[src/rtl/opt_pkg.sv]
// rtl/opt_pkg.sv - shared pricing constants, FSM state type and width helper
package opt_pkg;

    localparam int PRICE_W   = 16;
    localparam int FRAC_BITS = 8;
    localparam int INT_BITS  = PRICE_W - FRAC_BITS;

    typedef enum logic [1:0] {
        IDLE   = 2'd0,
        RUN    = 2'd1,
        FINISH = 2'd2,
        DONE   = 2'd3
    } state_t;

    function automatic int cnt_w(input int n);
        return (n > 1) ? $clog2(n) : 1;
    endfunction

endpackage

[src/rtl/payoff_accumulator_if.sv]
// rtl/payoff_accumulator_if.sv - run control, path stream and price result bundle
interface payoff_accumulator_if;
    import opt_pkg::*;

    logic               start;
    logic [PRICE_W-1:0] strike;
    logic               put_sel;
    logic               path_valid;
    logic [PRICE_W-1:0] path;
    logic               busy;
    logic               price_valid;
    logic [PRICE_W-1:0] price;

    modport master (
        output start, strike, put_sel, path_valid, path,
        input  busy, price_valid, price
    );

    modport slave (
        input  start, strike, put_sel, path_valid, path,
        output busy, price_valid, price
    );

endinterface

[src/rtl/payoff_unit.sv]
// rtl/payoff_unit.sv - combinational European payoff max(S-K,0) or max(K-S,0)
module payoff_unit
    import opt_pkg::*;
(
    input  logic [PRICE_W-1:0] s,
    input  logic [PRICE_W-1:0] k,
    input  logic               put_sel,
    output logic [PRICE_W-1:0] payoff
);

    always_comb begin
        payoff = '0;
        if (put_sel) begin
            if (k > s) payoff = k - s;
        end else begin
            if (s > k) payoff = s - k;
        end
    end

endmodule

[src/rtl/payoff_accumulator.sv]
// rtl/payoff_accumulator.sv - Monte-Carlo option price accumulator; ASIAN_PAYOFF_EN selects average-price payoff
module payoff_accumulator
    import opt_pkg::*;
#(
    parameter int N_STEPS = 64,
    parameter int N_PATHS = 1024
)(
    input  logic                 clk,
    input  logic                 rst_n,
    payoff_accumulator_if.slave  bus
);

    localparam int SW    = cnt_w(N_STEPS);
    localparam int PW    = cnt_w(N_PATHS);
    localparam int ACC_W = PRICE_W + PW;

    state_t             state, state_nx;
    logic [PRICE_W-1:0] strike_q;
    logic               put_q;
    logic [SW-1:0]      step_cnt;
    logic [PW-1:0]      path_cnt;
    logic [ACC_W-1:0]   acc, acc_sum;
    logic [PRICE_W-1:0] pay_q, pay_nx, s_eff;
    logic               pay_vld;
    logic               start_ok, sample, terminal, last_path;

    assign start_ok  = bus.start && (state == IDLE || state == DONE);
    assign sample    = bus.path_valid && (state == RUN);
    assign terminal  = sample && (step_cnt == SW'(N_STEPS - 1));
    assign last_path = terminal && (path_cnt == PW'(N_PATHS - 1));
    assign acc_sum   = pay_vld ? acc + ACC_W'(pay_q) : acc;

`ifdef ASIAN_PAYOFF_EN
    logic [PRICE_W+SW-1:0] path_sum, sum_nx;
    // Include the current sample so the terminal cycle sees the full-path average.
    assign sum_nx = path_sum + (PRICE_W+SW)'(bus.path);
    assign s_eff  = sum_nx[PRICE_W+SW-1:SW];

    always_ff @(posedge clk or negedge rst_n) begin
        if (!rst_n)               path_sum <= '0;
        else if (start_ok)        path_sum <= '0;
        else if (sample)          path_sum <= terminal ? '0 : sum_nx;
    end
`else
    assign s_eff = bus.path;
`endif

    payoff_unit u_payoff (
        .s       (s_eff),
        .k       (strike_q),
        .put_sel (put_q),
        .payoff  (pay_nx)
    );

    always_ff @(posedge clk or negedge rst_n) begin
        if (!rst_n) state <= IDLE;
        else        state <= state_nx;
    end

    always_comb begin
        state_nx = state;
        bus.busy = 1'b0;
        case (state)
            IDLE, DONE: if (bus.start) state_nx = RUN;
            RUN: begin
                bus.busy = 1'b1;
                if (last_path) state_nx = FINISH;
            end
            FINISH: begin
                bus.busy = 1'b1;
                state_nx = DONE;
            end
            default: state_nx = IDLE;
        endcase
    end

    always_ff @(posedge clk or negedge rst_n) begin
        if (!rst_n) begin
            strike_q        <= '0;
            put_q           <= 1'b0;
            step_cnt        <= '0;
            path_cnt        <= '0;
            acc             <= '0;
            pay_q           <= '0;
            pay_vld         <= 1'b0;
            bus.price       <= '0;
            bus.price_valid <= 1'b0;
        end else begin
            bus.price_valid <= 1'b0;
            if (start_ok) begin
                strike_q <= bus.strike;
                put_q    <= bus.put_sel;
                step_cnt <= '0;
                path_cnt <= '0;
                acc      <= '0;
                pay_vld  <= 1'b0;
            end else begin
                pay_vld <= terminal;
                acc     <= acc_sum;
                if (sample)   step_cnt <= step_cnt + 1'b1;
                if (terminal) begin
                    path_cnt <= path_cnt + 1'b1;
                    pay_q    <= pay_nx;
                end
                // FINISH carries the last path's payoff, so fold it in directly.
                if (state == FINISH) begin
                    bus.price       <= acc_sum[ACC_W-1:PW];
                    bus.price_valid <= 1'b1;
                end
            end
        end
    end

endmodule

[src/flat_wrapper.sv]
// flat-port wrapper written by rule: the top's interface ports become plain ports
module payoff_accumulator_flat import opt_pkg::*;
#(
    parameter int N_STEPS = 64,
    parameter int N_PATHS = 1024
)
  (clk, rst_n, bus_start, bus_strike, bus_put_sel, bus_path_valid, bus_path, bus_busy, bus_price_valid, bus_price);
  payoff_accumulator_if bus_i ();
  input  logic clk;
  input  logic rst_n;
  input wire logic [$bits(bus_i.start)-1:0] bus_start;
  input wire logic [$bits(bus_i.strike)-1:0] bus_strike;
  input wire logic [$bits(bus_i.put_sel)-1:0] bus_put_sel;
  input wire logic [$bits(bus_i.path_valid)-1:0] bus_path_valid;
  input wire logic [$bits(bus_i.path)-1:0] bus_path;
  output wire logic [$bits(bus_i.busy)-1:0] bus_busy;
  output wire logic [$bits(bus_i.price_valid)-1:0] bus_price_valid;
  output wire logic [$bits(bus_i.price)-1:0] bus_price;
  assign bus_i.start = bus_start;
  assign bus_i.strike = bus_strike;
  assign bus_i.put_sel = bus_put_sel;
  assign bus_i.path_valid = bus_path_valid;
  assign bus_i.path = bus_path;
  assign bus_busy = bus_i.busy;
  assign bus_price_valid = bus_i.price_valid;
  assign bus_price = bus_i.price;
  payoff_accumulator #(.N_STEPS(N_STEPS), .N_PATHS(N_PATHS)) u_core (.clk(clk), .rst_n(rst_n), .bus(bus_i));
endmodule
[config.mk]
export PLATFORM = ihp-sg13g2
export DESIGN_NAME = payoff_accumulator_flat
export DESIGN_NICKNAME = d
export VERILOG_FILES = /design/src/rtl/opt_pkg.sv /design/src/rtl/payoff_accumulator_if.sv /design/src/rtl/payoff_unit.sv /design/src/rtl/payoff_accumulator.sv /design/src/flat_wrapper.sv
export SDC_FILE = /design/constraint.sdc
export NUM_CORES = 1
export LEC_CHECK = 0
export ABC_AREA = 1
export BUFFER_PORTS_ARGS = -buffer_cell sg13g2_buf_2
export CORE_MARGIN = 20
export CORE_UTILIZATION = 35
export DETAILED_ROUTE_END_ITERATION = 8
export GPL_TIMING_DRIVEN = 1
export PLACE_DENSITY = 0.56
export SYNTH_ARGS = -nofsm -noshare
export SYNTH_HDL_FRONTEND = slang
export SYNTH_SLANG_ARGS = --single-unit
export TNS_END_PERCENT = 30
[constraint.sdc]
create_clock -name clk -period 2.1 [get_ports clk]
set_clock_uncertainty 0.2 [all_clocks]
set_input_delay 0.42 -clock clk [delete_from_list [all_inputs] [get_ports clk]]
set_output_delay 0.42 -clock clk [all_outputs]
set_load 0.03 [all_outputs]
# After elaboration in Yosys (flattened, before gate mapping)

Index checks and enable logic that the tools add are counted.

Register bits after elaboration: 95
Logic and storage cells: 56

Add/subtract/negate cells: 5
Magnitude comparators: 2
Equality and inequality tests: 7
Muxes and demuxes: 16
Bitwise operators: 1
Reduce and logical (&&, ||, !) cells: 14

Operator list:

| kind                  | number |
|---|---|
| $mux 26               | 2 |
| $mux 16               | 3 |
| $gt 16x16->1          | 2 |
| $sub 16x16->16        | 2 |
| $add 26x16->26        | 1 |
| $mux 10               | 2 |
| $mux 6                | 2 |
| $add 10x1->10 const B | 1 |
| $eq 10x10->1 const B  | 1 |
| $add 6x1->6 const B   | 1 |
| $eq 6x6->1 const B    | 1 |
| $pmux 2 s3            | 1 |
| $reduce_and 2->1      | 3 |
| $reduce_bool 2->1     | 3 |
| $eq 2x2->1 const B    | 2 |
| $logic_and 1x1->1     | 4 |
| $mux 1                | 4 |
| $mux 2                | 2 |
| $reduce_or 2->1       | 2 |
| $eq 2x1->1 const B    | 1 |
| $logic_not 2->1       | 1 |
| $ne 2x1->1 const B    | 1 |
| $ne 2x2->1 const B    | 1 |
| $logic_or 1x1->1      | 1 |
| $not 1->1             | 1 |

# Longest topological paths before layout

Gate-level depths: netlist (run 1).

Depth after elaboration: 6
Gate-level depth with buffers: 23

# Hierarchy

Synthesis (run 1) repeated with hierarchy kept, for this count alone.

Cells, all modules: 799
Area, all modules: 10870.0 µm²

Modules (own cells, without submodules):

| module             | times used | cells each | area each (µm²) | sequential area each (µm²) |
|---|---|---|---|---|
| payoff_accumulator | 1          | 472        | 8137.6          | 4653.9 |
| payoff_unit        | 1          | 327        | 2732.4          | 0.0 |

# Worst setup path before layout (run 1)

No wires, ideal clock.

Path kind: input to register
From: input bus_path[1]
To: register u_core.pay_q[15]
Data arrival time: 1777 ps
Data required time: 1777 ps
Path slack: 0 ps
Stages: 19
Path through: nor2b_1 nor2_2 nand2_2 o21ai_1 nand2_2 nand2_1 nand2_2 o21ai_1 nand2_1 o21ai_1 nand2_1 o21ai_1 nand3_1 o21ai_1 nand2_1 nand2_1 xnor2_1 nand2_1 a21oi_1

Word-level cells in the longest chain between the ends: 3
Elaborated cells on any way between the ends: 7

Ends and longest elaborated chain:

| element                                      | RTL line                             | source |
|---|---|---|
| from (decl)                                  | flat_wrapper.sv:15                   | `input wire logic [$bits(bus_i.path)-1:0] bus_path;` |
| $sub 16x16->16, or another cell as far along | payoff_unit.sv:16                    | `if (s > k) payoff = s - k;` |
| $mux 16, on equally long branches            | payoff_unit.sv:16, payoff_unit.sv:14 |  |
| $mux 16 (*)                                  | payoff_unit.sv:13                    | `if (put_sel) begin` |
| to (signal assigned)                         | payoff_accumulator.sv:103            | `pay_q <= pay_nx;` |
| to (decl)                                    | payoff_accumulator.sv:23             | `logic [PRICE_W-1:0] pay_q, pay_nx, s_eff;` |

Mark *: on every way between the ends. The rest lies on a longest branch, timed or not.
A chain may end at the register's enable or synchronous reset.

# Final worst setup path (run 1)

From: register u_core.acc[1]
To: register, netlist name u_core.bus.price[8]

Word-level cells in the longest chain between the ends: 2

Ends and longest elaborated chain:

| element                | RTL line                 | source |
|---|---|---|
| from (decl)            | payoff_accumulator.sv:22 | `logic [ACC_W-1:0] acc, acc_sum;` |
| from (signal assigned) | payoff_accumulator.sv:99 | `acc <= acc_sum;` |
| $add 26x16->26         | payoff_accumulator.sv:31 | `assign acc_sum = pay_vld ? acc + ACC_W'(pay_q) : acc;` |
| $mux 26                | payoff_accumulator.sv:31 |  |

No other way between the ends. The select of a mux whose other input is x is not followed.

==> impl_metrics.py, run 1 <==
metrics = {
    "clocking": {
        "clk_pin_slew_worst_paths_ns": 0.03,
        "cts_root_buf": "buf_8",
        "clockBufferDepth": 2,
        "numCtsBuffers": 17,
        "cts_hold_buf": 0,
        "clock_latency_ns": 0.30,
        "cts_tree": "done",
        "htree_levels": 4,
        "cts.sinks": 95,
    },
    "cells_and_area": {
        "final_cell_area_um2": 12660,
        "final_nets": 1021,
        "n_antenna_cell": 0,
        "synthToLayoutAreaGrowth_pct": 20.76,
        "final_common_cell": "buf_1",
        "nFillCells": 1870,
        "drive_gt1_share_pct": 12.72,
        "final_cell_mix": "buf_1 (135), inv_1 (126), nand2_1 (114)",
    },
    "synth": {
        "ys_seq_elements": 95,
        "avgSynthCellArea_um2": 13.31,
        "syn_inst": 788,
        "synthTopCellsByArea": "dfrbpq_1 (44%), nand2_1 (8.2%), nor2_1 (7.5%), inv_1 (6.5%), o21ai_1 (6.0%)",
        "yosysTopAreaCell": "dfrbpq_1",
        "synth_area_um2": 10490,
        "synthDominantCellAreaShare_pct": 44.38,
        "synthDistinctLibCells": 31,
        "yosysSeqAreaShare_pct": 44.38,
        "syn_nets": 825,
        "synth_warnings": 1,
    },
    "sta": {
        "grt_setup_unrepaired": "yes",
        "drv_fanout": 1,
        "worst_slack_ns": 0.07409,
        "finalSetupViolations": 0,
        "max_slew.worst_pin.slew_ns": 0.3417,
        "fin_crit_ns": 2.026,
        "hold_violations": 0,
        "fin_crit_sh_pct": 96.47,
        "relSlewSlack_pct": 86.37,
        "fmax_mhz": 493.6,
        "final_max_slew_viol_count": 0,
    },
    "critical_path": {
        "critPathKind": "reg2reg",
        "r2r-start": "u_core.acc[1]$_DFFE_PN0P_",
        "worstSetupEndpointType": "flip-flop",
        "cp_data_required_time_ns": 2.07,
        "crit_path_start_kind": "flip-flop",
        "cp.arrival_ns": 1.99,
        "path_max_fanout": 8,
        "critPathLaunch": "u_core.acc[1]$_DFFE_PN0P_",
    },
    "place": {
        "place.gp.congestion": 0.5126,
        "dpl_cell_area_um2": 11820,
        "port_buffers": 54,
        "place_ws_ns": -0.1539,
        "dpl.hpwl_um": 15130,
    },
    "routing": {
        "drtIter0Drc": 140,
        "num_vias": 5155,
        "drc": 0,
        "vias_per_cell": 5.244,
        "wl_per_cell_um": 18.88,
        "drt-pass1-iter-count": 4,
        "ant_nets": 0,
        "totalWireLength_um": 18560,
    },
    "global_route": {
        "overflow": 0,
        "grt_pass1_vias": 5625,
        "grt_pass1_wl_um": 31310,
        "grtUsageTotal_pct": 5.829,
        "antenna_found_initial": 0,
        "grt_start_max_net_pins": 17,
    },
    "hold_path": {
        "holdCritStartpoint": "bus_strike[13]",
        "hold_class": "in2reg",
    },
    "status": {
        "violations": "fanout limit",
        "status": "complete, but fails checks",
    },
    "pwr": {
        "p_per_area_nw_per_um2": 483.0,
        "vdd_ir_drop_max_mv": 15.74,
        "p_leak_nw": 1101,
    },
    "floorplanning": {
        "rows": 45,
        "taps": 0,
        "dieArea_um2": 45410,
        "chipWidth_um": 213.1,
        "fp.dieH_um": 213.1,
        "coreArea_um2": 29390,
        "start_util_pct": 35.68,
        "ios": 55,
    },
    "job": {
        "cap_violations": 0,
    },
}
kinds of logic after synthesis:
family | count (synthesis) | share of synthesized area (%)
simple gates | 361 | 28.37
buf+inv | 149 | 8.426
mux | 3 | 0.5191
flops | 95 | 44.38
compound gates | 144 | 13.32
xor+xnor | 36 | 4.983
worst max-delay path: stages (launching register included):
cell	delay (ns)
dfrbpq_1	0.21
nor2_2	0.05
o21ai_1	0.14
nand2_2	0.08
nand2_2	0.04
nand2_2	0.05
nand2_2	0.04
nand2_2	0.05
nand2_2	0.03
nand3_1	0.13
nand2_2	0.08
nand3_1	0.09
nand2_2	0.05
nand2_2	0.05
nand2_2	0.04
nand2_2	0.05
nand2_2	0.04
nand2_2	0.05
nand2_2	0.08
buf_8	0.09
nand3_1	0.06
nand2b_1	0.07
nand3_1	0.08
o21ai_1	0.05
flip-flops by register name (all words and copies together) (netlist names), 2 cells and up:
name	flops
u_core.acc	26
u_core.bus.price	16
u_core.path_cnt	10
u_core.pay_q	16
u_core.state	2
u_core.step_cnt	6
u_core.strike_q	16
final timing paths:
check | slack (ns) | end | cells past startpoint
setup / recovery | 0.07 | u_core.bus.price[8]$_DFFE_PN0P_ | 23
hold / removal | 0.08 | u_core.strike_q[13]$_DFFE_PN0P_ | 3
setup reg to reg | 0.07 | u_core.bus.price[8]$_DFFE_PN0P_ | 23
hold reg to reg | 0.09 | u_core.bus.price[11]$_DFFE_PN0P_ | 2
max in group asynchronous | 1.02 | u_core.acc[14]$_DFF_PN0_ | 3
min in group asynchronous | 0.33 | u_core.bus.price[1]$_DFFE_PN0P_ | 2
routing by layer:
layer / global-route usage (%) / wire, um / vias to the layer above
Metal1: - / - / 2971
Metal2: 13.19 / 9578 / 2163
Metal3: 10.40 / 8824 / 21
Metal4: 0 / 152 / 0
Metal5: 0 / 0 / -
power by group:
part	switching, mW	internal [mW]	total [mW]
clock network	0.534	1.14	1.68
registers	0.0600	2.69	2.75
logic	1.00	0.690	1.69
total	1.59	4.52	6.12
final cells by class:
cell class	count	area, um^2	share of cell area, %
timing repair buffer	197	1557	12.29
inverter	129	709.4	5.602
clock buffer	17	749.3	5.917
multi-input combinational	544	4986	39.37
sequential	95	4658	36.78
clock inverter	1	5.443	0.04298
synth_stat cells, drive strengths merged:
library cell / n
nand2: 141
inv: 129
nor2: 115
dfrbpq: 95
o21ai: 69
a21oi: 49
nand3: 30
xnor2: 22
buf: 20
nor2b: 17
nor3: 17
nand2b: 15
xor2: 14
a22oi: 12
a21o: 7
a221oi: 7
and3: 7
nand4: 7
and2: 5
nand3b: 4
mux2: 3
nor4: 2
or2: 1
per-stage QoR:
stage	hold slack (ns)	instances	utilization (%)	power, mW	setup TNS, ns
6_report	0.08431	983	43.09	6.117	0
5_1_grt	0.04857	983	43.09	6.476	-3.115
4_1_cts	0.05028	979	42.80	6.157	0
3_5_place_dp	0.08508	961	40.23	4.459	-1.199
3_3_place_gp	0.08317	961	40.23	4.454	-0.4465
2_1_floorplan	0.07919	788	-	3.869	0
what timing repair did:
| action | 4_1_cts | 5_1_grt |
|---|---|---|
| setup buffers | 0 | 4 |
| setup endpoints to repair | 0 | 34 |
| resized for setup | 0 | 13 |
No activity file was read; power rests on OpenSTA's default activity.
==> run 2: changes to the inputs <==
--- a/config.mk
+++ b/config.mk
@@ -8,10 +8,10 @@
 export ABC_AREA = 1
 export BUFFER_PORTS_ARGS = -buffer_cell sg13g2_buf_2
 export CORE_MARGIN = 20
-export CORE_UTILIZATION = 35
+export CORE_UTILIZATION = 40
 export DETAILED_ROUTE_END_ITERATION = 8
 export GPL_TIMING_DRIVEN = 1
-export PLACE_DENSITY = 0.56
+export PLACE_DENSITY = 0.62
 export SYNTH_ARGS = -nofsm -noshare
 export SYNTH_HDL_FRONTEND = slang
 export SYNTH_SLANG_ARGS = --single-unit
==> run 2 against run 1 <==
Compared with the run above: the run still ends with fanout limit unresolved; total power down 0.32%; combinational power hardly changed; global-route usage rose by 0.26 points; highest routed layer unchanged.
==> impl_metrics.py, run 2 (same netlist as run 1, synthesis figures left out) <==
metrics = {
    "hold_path": {
        "hold_class": "in2reg",
        "holdCritStartpoint": "bus_strike[13]",
    },
    "floorplanning": {
        "fp.dieH_um": 201.9,
        "rows": 42,
        "coreArea_um2": 25680,
        "taps": 0,
        "start_util_pct": 40.84,
        "dieArea_um2": 40770,
        "ios": 55,
        "chipWidth_um": 201.9,
    },
    "cells_and_area": {
        "largest_reg_flops": 26,
        "largest_register": "u_core.acc",
        "n_antenna_cell": 0,
        "final_nets": 1025,
        "final_common_cell": "buf_1",
        "final_cell_mix": "buf_1 (138), inv_1 (125), nand2_1 (113)",
        "drive_gt1_share_pct": 12.97,
        "final_cell_count_no_fill": 987,
        "synthToLayoutAreaGrowth_pct": 21.07,
    },
    "routing": {
        "drtIter0Drc": 184,
        "num_vias": 5232,
        "drc": 0,
        "ant_nets": 0,
        "drt-pass1-iter-count": 4,
        "vias_per_cell": 5.301,
        "totalWireLength_um": 17920,
        "wl_per_cell_um": 18.16,
    },
    "critical_path": {
        "path_buf_inv": 1,
        "cp.arrival_ns": 1.97,
        "max_stage_delay_ns": 0.19,
        "critPathKind": "reg2reg",
        "cp_data_required_time_ns": 2.07,
        "path_common_cell": "nand2_2",
        "path_max_fanout": 8,
        "worstSetupEndpointType": "flip-flop",
        "crit_chain": "nand2_2 > o21ai_1 > nand2_2 > nand2_2 > nand2_2 > nand2_2 > nand2_2 > nand2_2 > nand3_1 > nand2_2 > nand3_1 > nand2_2 > nand2_2 > nand2_2 > nand2_2 > nand2_2 > nand2_2 > nand2_2 > buf_8 > nand3_1 > nand2b_1 > nand3_1 > o21ai_1",
        "crit_family": "simple AND/OR/NAND/NOR gates",
        "crit_slowest_cell": "dfrbpq_2",
        "critPathLaunch": "u_core.acc[0]$_DFFE_PN0P_",
        "crit_path_start_kind": "flip-flop",
        "r2r-start": "u_core.acc[0]$_DFFE_PN0P_",
    },
    "pwr": {
        "p_switching_mw": 1.579,
        "sw_frac_of_total_pct": 25.90,
        "vdd_ir_drop_max_mv": 6.595,
        "clkPwrFrac_pct": 27.3,
        "p_leak_nw": 875.1,
        "seqPwrFrac_pct": 45.1,
        "p_comb_share_pct": 27.5,
        "p_per_area_nw_per_um2": 480.2,
        "finalPower_mw": 6.097,
        "internal_power_mw": 4.517,
    },
    "clocking": {
        "cts.sinks": 95,
        "htree_levels": 4,
        "cts_hold_buf": 0,
        "clockBufferDepth": 2,
        "clk_pin_slew_worst_paths_ns": 0.03,
        "clock_latency_ns": 0.30,
        "cts_root_buf": "buf_8",
        "numCtsBuffers": 17,
        "cts_tree": "done",
    },
    "place": {
        "port_buffers": 54,
        "placed_cells": 963,
        "place.gp.congestion": 0.5117,
        "dpl.hpwl_um": 14910,
    },
    "sta": {
        "final_max_slew_viol_count": 0,
        "finalSetupViolations": 0,
        "fmax_mhz": 501.1,
        "drv_fanout": 1,
        "max_slew.worst_pin.slew_ns": 0.3662,
        "relSlewSlack_pct": 85.40,
        "hold_violations": 0,
        "fin_crit_sh_pct": 95.03,
        "grt_setup_unrepaired": "yes",
        "fin_crit_ns": 1.996,
    },
    "global_route": {
        "overflow": 0,
        "grt_pass1_wl_um": 30070,
        "grtUsageTotal_pct": 6.093,
        "grt_pass1_vias": 5416,
        "antenna_found_initial": 0,
        "grt_start_max_net_pins": 17,
    },
    "status": {
        "violations": "fanout limit",
        "status": "complete, but fails checks",
    },
    "job": {
        "cap_violations": 0,
    },
}
-- run 2: worst paths after layout --
check | to | slack (ns) | cells past startpoint
setup / recovery | u_core.bus.price[8]$_DFFE_PN0P_ | 0.10 | 23
hold / removal | u_core.strike_q[13]$_DFFE_PN0P_ | 0.09 | 3
setup reg to reg | u_core.bus.price[8]$_DFFE_PN0P_ | 0.10 | 23
hold reg to reg | u_core.bus.price[5]$_DFFE_PN0P_ | 0.09 | 2
max in group asynchronous | u_core.path_cnt[5]$_DFFE_PN0P_ | 0.90 | 4
min in group asynchronous | u_core.pay_q[2]$_DFFE_PN0P_ | 0.19 | 1
-- run 2: metrics by stage --
step	setup TNS [ns]	setup slack (ns)	instance area, um^2	hold WS (ns)	util [%]
after floorplan	0	0.0003493	10490	0.07919	-
after global placement	-0.2395	-0.06389	11850	0.08402	46.14
after detailed placement	-0.8648	-0.1381	11860	0.08494	46.16
after CTS	0	0.04034	12610	0.06688	49.10
after global routing	-1.230	-0.07935	12700	0.07025	49.44
final	0	0.1045	12700	0.08594	49.44
-- run 2: area by class of cell --
cell class	instances	area (um^2)
Clock buffer	17	749.3
Clock inverter	1	5.443
Fill cell	1540	12980
Inverter	129	711.2
Multi-Input combinational cell	544	4982
Sequential cell	95	4661
Timing Repair Buffer	201	1588
-- run 2: power groups by stage --
stage               sequential (mW)  clock (mW)  combinational [mW]
finish                         2.75        1.67                1.68
global route                   2.77        1.77                1.91
detailed placement             2.77           0                1.67
floorplan                      2.77           0                1.10
CTS                            2.75        1.70                1.68
global placement               2.77           0                1.66
-- run 2: what timing repair did --
item | CTS | global route
setup buffers | 0 | 6
gates resized for setup | 0 | 14
endpoints found under the setup margin | 0 | 30
-- run 2: routing by layer --
metal	up-vias	routed length, um	global-route usage, %
Metal1	2990	-	-
Metal2	2187	9233	14.42
Metal3	55	8367	10.33
Metal4	0	318	0.05380
Metal5	-	0	0
-- run 2: worst register-to-register path, delay by kind of cell, from the launching register on --
family / cells / stage delay [ns]
and+or+nand+nor: 20 / 1.19
DFF: 1 / 0.19
AOI/OAI and AO/OA: 2 / 0.19
buffers and inverters: 1 / 0.10
==> run 3: changes to the inputs <==
--- a/config.mk
+++ b/config.mk
@@ -12,6 +12,7 @@
 export DETAILED_ROUTE_END_ITERATION = 8
 export GPL_TIMING_DRIVEN = 1
 export PLACE_DENSITY = 0.62
+export RECOVER_POWER = 50
 export SYNTH_ARGS = -nofsm -noshare
 export SYNTH_HDL_FRONTEND = slang
 export SYNTH_SLANG_ARGS = --single-unit
==> run 3 against run 2 <==
Compared with the run above: the flow still finishes with violations (fanout limit); hold slack about the same; first-iteration DRC count increased by 0.54%; cell area about the same; fmax increased by 0.18%; die area unchanged; register-to-register slack about the same; worst setup slack improved by 0.0036 ns; combinational power about the same; critical path type unchanged.
==> impl_metrics.py, run 3 (same netlist as run 1, synthesis figures left out) <==
metrics = {
    "status": {
        "status": "complete, but fails checks",
        "violations": "fanout limit",
    },
    "critical_path": {
        "path_buf_inv": 1,
        "cp.arrival_ns": 1.96,
        "crit_path_start_kind": "flip-flop",
        "path_common_cell": "nand2_2",
        "worstSetupEndpointType": "flip-flop",
        "crit_family": "simple AND/OR/NAND/NOR gates",
        "path_max_fanout": 8,
        "crit_slowest_cell": "dfrbpq_2",
        "crit_chain": "nand2_2 > o21ai_1 > nand2_2 > nand2_2 > nand2_2 > nand2_2 > nand2_2 > nand2_2 > nand3_1 > nand2_2 > nand3_1 > nand2_2 > nand2_2 > nand2_2 > nand2_2 > nand2_2 > nand2_2 > nand2_2 > buf_8 > nand3_1 > nand2b_1 > nand3_1 > o21ai_1",
        "critPathKind": "reg2reg",
        "critPathLaunch": "u_core.acc[0]$_DFFE_PN0P_",
        "max_stage_delay_ns": 0.19,
        "cp_data_required_time_ns": 2.07,
        "r2r-start": "u_core.acc[0]$_DFFE_PN0P_",
    },
    "floorplanning": {
        "taps": 0,
        "dieArea_um2": 40770,
        "rows": 42,
        "ios": 55,
        "start_util_pct": 40.84,
        "coreArea_um2": 25680,
        "chipWidth_um": 201.9,
        "fp.dieH_um": 201.9,
    },
    "global_route": {
        "grt_pass1_wl_um": 30070,
        "grt_pass1_vias": 5416,
        "antenna_found_initial": 0,
        "grt_start_max_net_pins": 17,
        "overflow": 0,
        "grtUsageTotal_pct": 6.093,
    },
    "pwr": {
        "vdd_ir_drop_max_mv": 6.597,
        "finalPower_mw": 6.097,
        "seqPwrFrac_pct": 45.1,
        "p_leak_nw": 874.8,
        "p_switching_mw": 1.579,
        "p_comb_share_pct": 27.5,
        "clkPwrFrac_pct": 27.4,
        "internal_power_mw": 4.517,
        "p_per_area_nw_per_um2": 480.5,
        "sw_frac_of_total_pct": 25.90,
    },
    "sta": {
        "fmax_mhz": 502.0,
        "relSlewSlack_pct": 85.39,
        "drv_fanout": 1,
        "fin_crit_sh_pct": 94.85,
        "fin_crit_ns": 1.992,
        "final_max_slew_viol_count": 0,
        "finalSetupViolations": 0,
        "hold_violations": 0,
        "max_slew.worst_pin.slew_ns": 0.3662,
        "grt_setup_unrepaired": "yes",
    },
    "clocking": {
        "htree_levels": 4,
        "clk_pin_slew_worst_paths_ns": 0.03,
        "numCtsBuffers": 17,
        "cts_root_buf": "buf_8",
        "cts_tree": "done",
        "cts.sinks": 95,
        "clock_latency_ns": 0.30,
        "clockBufferDepth": 2,
        "cts_hold_buf": 0,
    },
    "routing": {
        "num_vias": 5230,
        "drtIter0Drc": 185,
        "drt-pass1-iter-count": 4,
        "totalWireLength_um": 17930,
        "ant_nets": 0,
        "vias_per_cell": 5.299,
        "wl_per_cell_um": 18.16,
        "drc": 0,
    },
    "place": {
        "port_buffers": 54,
        "place.gp.congestion": 0.5117,
        "dpl.hpwl_um": 14910,
    },
    "job": {
        "cap_violations": 0,
    },
    "cells_and_area": {
        "synthToLayoutAreaGrowth_pct": 21.00,
        "nFillCells": 1542,
        "regArea_um2": 4661,
        "n_antenna_cell": 0,
        "largest_register": "u_core.acc",
        "multi_input_area_um2": 4982,
        "post-route-util_pct": 49.41,
        "largest_reg_flops": 26,
        "final_common_cell": "buf_1",
        "drive_gt1_share_pct": 12.56,
        "final_cell_mix": "buf_1 (142), inv_1 (125), nand2_1 (113)",
        "final_nets": 1025,
    },
    "hold_path": {
        "hold_class": "in2reg",
        "holdCritStartpoint": "bus_strike[13]",
    },
}
-- run 3: cell type report --
class / count / share of cell area (%)
Inverter: 129 / 5.605
Clock buffer: 17 / 5.905
Multi-Input combinational cell: 544 / 39.26
Clock inverter: 1 / 0.04289
Sequential cell: 95 / 36.73
Timing Repair Buffer: 201 / 12.45
-- run 3: metrics by stage --
| stage | hold WS [ns] | cell area, um^2 | TNS, ns | instances | setup slack (ns) |
|---|---|---|---|---|---|
| floorplan | 0.07919 | 10490 | 0 | 788 | 0.0003493 |
| global placement | 0.08402 | 11850 | -0.2395 | 962 | -0.06389 |
| detailed placement | 0.08494 | 11860 | -0.8648 | 963 | -0.1381 |
| CTS | 0.06688 | 12610 | 0 | 981 | 0.04034 |
| global route | 0.07025 | 12690 | -1.230 | 987 | -0.07935 |
| finish | 0.08587 | 12690 | 0 | 987 | 0.1081 |
-- run 3: power groups by stage --
stage               clock network (mW)  registers (mW)  logic, mW
floorplan                            0            2.77       1.10
global placement                     0            2.77       1.66
detailed placement                   0            2.77       1.67
CTS                               1.70            2.75       1.68
global route                      1.77            2.77       1.91
finish                            1.67            2.75       1.68
-- run 3: final timing paths --
path	depth (start not counted)	endpoint	slack [ns]
setup reg to reg	23	u_core.bus.price[8]$_DFFE_PN0P_	0.11
hold reg to reg	2	u_core.bus.price[5]$_DFFE_PN0P_	0.09
min in group asynchronous	1	u_core.pay_q[2]$_DFFE_PN0P_	0.30
max in group asynchronous	4	u_core.path_cnt[5]$_DFFE_PN0P_	0.78
hold / removal	3	u_core.strike_q[13]$_DFFE_PN0P_	0.09
setup / recovery	23	u_core.bus.price[8]$_DFFE_PN0P_	0.11
-- run 3: worst min-delay path, stage by stage --
cell and delay (ns):
buf_2 0.06, nand2_1 0.04, o21ai_1 0.04
-- run 3: what timing repair did --
action,4_1_cts,5_1_grt
resized for setup,0,14
setup buffers,0,6
endpoints found under the setup margin,0,30
-- run 3: routing by layer --
layer,part of all wire [%],wire (um),vias to the layer above,track usage [%]
Metal4,1.7,313,0,0.05380
Metal3,47,8374,53,10.33
Metal1,-,-,2991,-
Metal5,0,0,-,0
Metal2,52,9239,2186,14.42
